<file path="src/rtl/debounce_multi.sv">
// debounce_multi: per-channel synchroniser, stability counter and debounced
// level for CH push buttons. It also produces one-cycle press, release and
// long-press event pulses. All outputs are registered.
module debounce_multi #(
   parameter int CH          = 4,
   parameter int DB_CYCLES   = 1024,
   parameter int LONG_CYCLES = 500000,
   parameter bit ACTIVE_HIGH = 1'b1
) (
   input  logic          clk,
   input  logic          reset,
   input  logic [CH-1:0] button_in,
   output logic [CH-1:0] DB_out,
   output logic [CH-1:0] press_pulse,
   output logic [CH-1:0] release_pulse,
   output logic [CH-1:0] long_pulse,
   output logic          any_active
);

   localparam int CW = $clog2(DB_CYCLES + 1);
   localparam int LW = $clog2(LONG_CYCLES + 1);

   localparam logic [CW-1:0] DB_MAX   = CW'(DB_CYCLES);
   localparam logic [CW-1:0] CNT_ONE  = CW'(1);
   localparam logic [LW-1:0] LONG_MAX = LW'(LONG_CYCLES);
   localparam logic [LW-1:0] LONG_PRE = LW'(LONG_CYCLES - 1);
   localparam logic [LW-1:0] LCNT_ONE = LW'(1);

   logic [CH-1:0] pin_norm;
   logic [CH-1:0] sync1;
   logic [CH-1:0] sync2;
   logic [CH-1:0] stable;
   logic [CH-1:0] change;
   logic [CH-1:0] db_next;
   logic [CH-1:0] press_next;
   logic [CH-1:0] release_next;
   logic [CH-1:0] long_next;
   logic [CW-1:0] cnt  [CH];
   logic [LW-1:0] lcnt [CH];

   // Normalise so that 1 always means "pressed" downstream.
   assign pin_norm = ACTIVE_HIGH ? button_in : ~button_in;

   // Decide per channel whether the debounced level flips this edge.
   // A flip also requires the synchroniser pair to still agree at the
   // deciding edge. Without that check, a pin pulse one cycle shorter
   // than the minimum width could slip through on a saturated counter.
   // A release that lands on the saturating edge of the long counter
   // suppresses the long pulse.
   always_comb begin
      stable       = '0;
      change       = '0;
      long_next    = '0;
      for (int i = 0; i < CH; i++) begin
         stable[i] = (sync1[i] == sync2[i]);
         change[i] = stable[i] && (cnt[i] == DB_MAX) && (sync2[i] != DB_out[i]);
      end
      db_next      = DB_out ^ change;
      press_next   = change & sync2;
      release_next = change & ~sync2;
      for (int i = 0; i < CH; i++) begin
         long_next[i] = DB_out[i] && (lcnt[i] == LONG_PRE) && !release_next[i];
      end
   end

   // Two-flop synchroniser plus saturating stability and long-press counters.
   always_ff @(posedge clk) begin
      if (reset) begin
         sync1 <= '0;
         sync2 <= '0;
         for (int i = 0; i < CH; i++) begin
            cnt[i]  <= '0;
            lcnt[i] <= '0;
         end
      end else begin
         sync1 <= pin_norm;
         sync2 <= sync1;
         for (int i = 0; i < CH; i++) begin
            if (!stable[i]) begin
               cnt[i] <= '0;
            end else if (cnt[i] < DB_MAX) begin
               cnt[i] <= cnt[i] + CNT_ONE;
            end
            if (!DB_out[i]) begin
               lcnt[i] <= '0;
            end else if (lcnt[i] < LONG_MAX) begin
               lcnt[i] <= lcnt[i] + LCNT_ONE;
            end
         end
      end
   end

   // Register the debounced levels, the event pulses and the activity flag.
   always_ff @(posedge clk) begin
      if (reset) begin
         DB_out        <= '0;
         press_pulse   <= '0;
         release_pulse <= '0;
         long_pulse    <= '0;
         any_active    <= 1'b0;
      end else begin
         DB_out        <= db_next;
         press_pulse   <= press_next;
         release_pulse <= release_next;
         long_pulse    <= long_next;
         any_active    <= |db_next;
      end
   end

endmodule

</file>
<file path="config.mk">
export PLATFORM = asap7
export DESIGN_NAME = debounce_multi
export DESIGN_NICKNAME = d
export VERILOG_FILES = /design/src/rtl/debounce_multi.sv
export SDC_FILE = /design/constraint.sdc
export NUM_CORES = 1
export LEC_CHECK = 0
export BUFFER_PORTS_ARGS = -buffer_cell BUFx2_ASAP7_75t_R
export CELL_PAD_IN_SITES_DETAIL_PLACEMENT = 0
export CELL_PAD_IN_SITES_GLOBAL_PLACEMENT = 1
export CORE_ASPECT_RATIO = 0.8
export CORE_MARGIN = 3
export CORE_UTILIZATION = 28
export CORNER = BC
export DETAILED_ROUTE_END_ITERATION = 8
export GPL_TIMING_DRIVEN = 1
export HOLD_SLACK_MARGIN = 2.0
export PLACE_DENSITY_LB_ADDON = 0.15
export SLEW_MARGIN = 20
export SYNTH_ARGS = -nofsm -noshare
export SYNTH_HDL_FRONTEND = slang
export SYNTH_SLANG_ARGS = --single-unit
export TNS_END_PERCENT = 20
</file>
<file path="constraint.sdc">
# times in ps, capacitances in fF
create_clock -name clk -period 250 [get_ports clk]
set_clock_uncertainty 5 [all_clocks]
set_input_delay 12.5 -clock clk [delete_from_list [all_inputs] [get_ports clk]]
set_output_delay 12.5 -clock clk [all_outputs]
set_load 2 [all_outputs]
</file>
==> impl_metrics.ini <==
[finish]
final_area_um2 = 105
fill_cells = 1429
drive_above_1_share_pct = 34.2
final_cell_mix = 144 x DFFHQNx1, 72 x AND3x1, 47 x BUFx2
antenna_cells = 0
fin_nets = 727
stdcell_count = 850
synthToLayoutAreaGrowth_pct = 15.4
layout_commonest_cell = DFFHQNx1

[clock_tree]
clock_tree.root_cell = BUFx4
clk_latency_ps = 64
clockBufferDepth = 2
postCtsSetupRepairBufs = 0
cts.clk_slew.worst_paths_ps = 13
cts_buffers = 17
cts_max_level = 4
cts_tree = done
cts.sinks = 145

[floorplanning]
ios = 23
rows = 58
dieArea_um2 = 577
die_y_um = 22.1
initial_utilization_pct = 28.8
core_um2 = 315
die_w_um = 26.1

[detailed_routing]
post-route-drc-count = 0
route.detailed.wl_per_inst_um = 1.83
dr.pass1.iters = 4
viasPerCell = 6.61
drt-m2-wl_um = 751
ant_nets = 0
wl_m3_um = 689
drt_iter0_drc = 109
vias = 5622
wl_mm = 1.55
m4_length_um = 81

[status]
status = completed

[yosys]
synth_cells = 638
syn_avg_cell_area_um2 = 0.142
synth-seq-cells = 145
async_flop_share_pct = 0
yosysSeqAreaShare_pct = 46.6
synth_fp_nets = 644
synth_area_um2 = 90.7
ys_warn_count = 1
synth_ff_type = DFFHQNx1
synth_cell_types = 28

[grt]
overflow = 0
grt_start_max_net_pins = 20
grt_use_total_pct = 3.37
grt_pass1_vias = 5310
grt_pass1_wl_mm = 2.53

[power]
vdd_drop_max_v = 0.00421
p_leak_uw = 0.0678
pwr_density_cell_mw_per_mm2 = 17300
power_uw = 1810

[setup_path]
cp_max_fo = 8
endpoint_kind = flip-flop
cp-start-kind = flip-flop
cp_data_arrival_time_ps = 288
crit_type = flip-flop to flip-flop
crit_required_ps = 302

[timing]
fin_crit_ps = 236
hold_viol = 0
finalSetupViolations = 0
finalCritPeriodShare_pct = 94.2
rsz0062_at_grt = false
slew_viol_final = 0
slew_headroom_pct = 78.9
fmax_mhz = 4250
max_slew.worst_pin.slew_ps = 67.5

[placement]
gp_congestion = 0.506
placed_cells = 794
dpl-instance-area_um2 = 97.6
port_buffers = 22
hpwl_mm = 1.13

[flow_run]
drv_cap = 0

[hold_path]
hp-class = input pin to flip-flop
## cell usage after synthesis (2+ instances only)
master / n / area, µm²
NOR2x1: 23 / 2.01
NAND2x1: 43 / 3.76
OR3x1: 41 / 3.59
XNOR2x2: 10 / 1.60
AND2x4: 2 / 0.292
AOI21x1: 13 / 1.52
AOI221x1: 2 / 0.408
OA21x2: 8 / 0.816
NAND3x1: 2 / 0.321
AND5x1: 10 / 1.17
DFFHQNx1: 145 / 42.3
BUFx2: 19 / 1.39
AND4x1: 15 / 1.53
OR5x1: 12 / 1.40
AO31x2: 4 / 0.933
AND3x1: 72 / 6.30
OR4x1: 23 / 2.35
OA211x2: 16 / 1.87
XOR2x2: 28 / 4.49
AO21x1: 2 / 0.175
INVx1: 41 / 1.79
OR2x2: 27 / 2.36
AND2x2: 37 / 3.24
OAI21x1: 39 / 4.55
## layout make-up
cell class	count	area, µm²	area share (%)
Timing Repair Buffer	85	6.82	6.52
Tap cell	116	3.38	3.23
Clock inverter	10	1.08	1.03
Multi-Input combinational cell	431	45.1	43.0
Sequential cell	145	42.3	40.4
Inverter	41	1.79	1.71
Clock buffer	22	4.26	4.07
## cells by family after synthesis
logic type | after synthesis | synth area share [%]
buffers and inverters | 62 | 3.76
XOR/XNOR | 38 | 6.72
AND/OR/NAND/NOR | 308 | 31.4
AO/OA/AOI/OAI | 85 | 11.6
flip-flops | 145 | 46.6
## report_power, final
group          leakage (µW)  internal (µW)  total, µW  switching (µW)
Sequential           0.0239            883        893            9.69
Clock               0.00467            498        872             374
Combinational        0.0393           22.9       42.9            20.0
## final timing paths
check | depth (start not counted) | startpoint | end | slack, ps
setup / recovery | 7 | lcnt[0][11]$_SDFFCE_PN0P_ | lcnt[0][10]$_SDFFCE_PN0P_ | 14
hold / removal | 5 | reset | DB_out[3]$_SDFF_PP0_ | 7
setup reg to reg | 7 | lcnt[0][11]$_SDFFCE_PN0P_ | lcnt[0][10]$_SDFFCE_PN0P_ | 14
hold reg to reg | 1 | lcnt[1][18]$_SDFFCE_PN0P_ | lcnt[1][18]$_SDFFCE_PN0P_ | 32
## registers in the layout, summed over array words and instances, names as in the netlist
register,cells
lcnt,76
cnt,44
DB_out,4
long_pulse,4
press_pulse,4
release_pulse,4
sync1,4
sync2,4
any_active,1
## timing repair
action | CTS | global route
endpoints found under the hold margin | 32 | 1
resized for setup | 0 | 0
hold buffers | 23 | 1
endpoints found under the setup margin | 0 | 0
## worst max-delay path, cell delays in order (launching register included)
cell,delay (ps)
DFFHQNx1,47
AND5x1,35
AOI221x1,25
BUFx6f,24
OR4x1,32
OR4x1,32
NAND2x1,9
AND3x1,18
## per-stage QoR
step                setup TNS [ps]  hold WS [ps]  util, %  setup slack, ps
floorplan                   -0.528          9.65        -           -0.528
global placement                 0          21.9     31.0             13.4
detailed placement               0          22.0     31.0             11.4
CTS                              0          2.10     33.3             16.5
global route                     0          6.25     33.3             9.11
finish                           0          7.26     33.3             14.5
## per-layer routing
layer | track usage (%) | share of wire (%)
M2 | 8.08 | 48
M3 | 5.85 | 44
M4 | 1.46 | 5.2
M5 | 1.15 | 1.9
M6 | 0 | 0
M7 | 0 | 0
No activity file was read; power rests on OpenSTA's default activity.
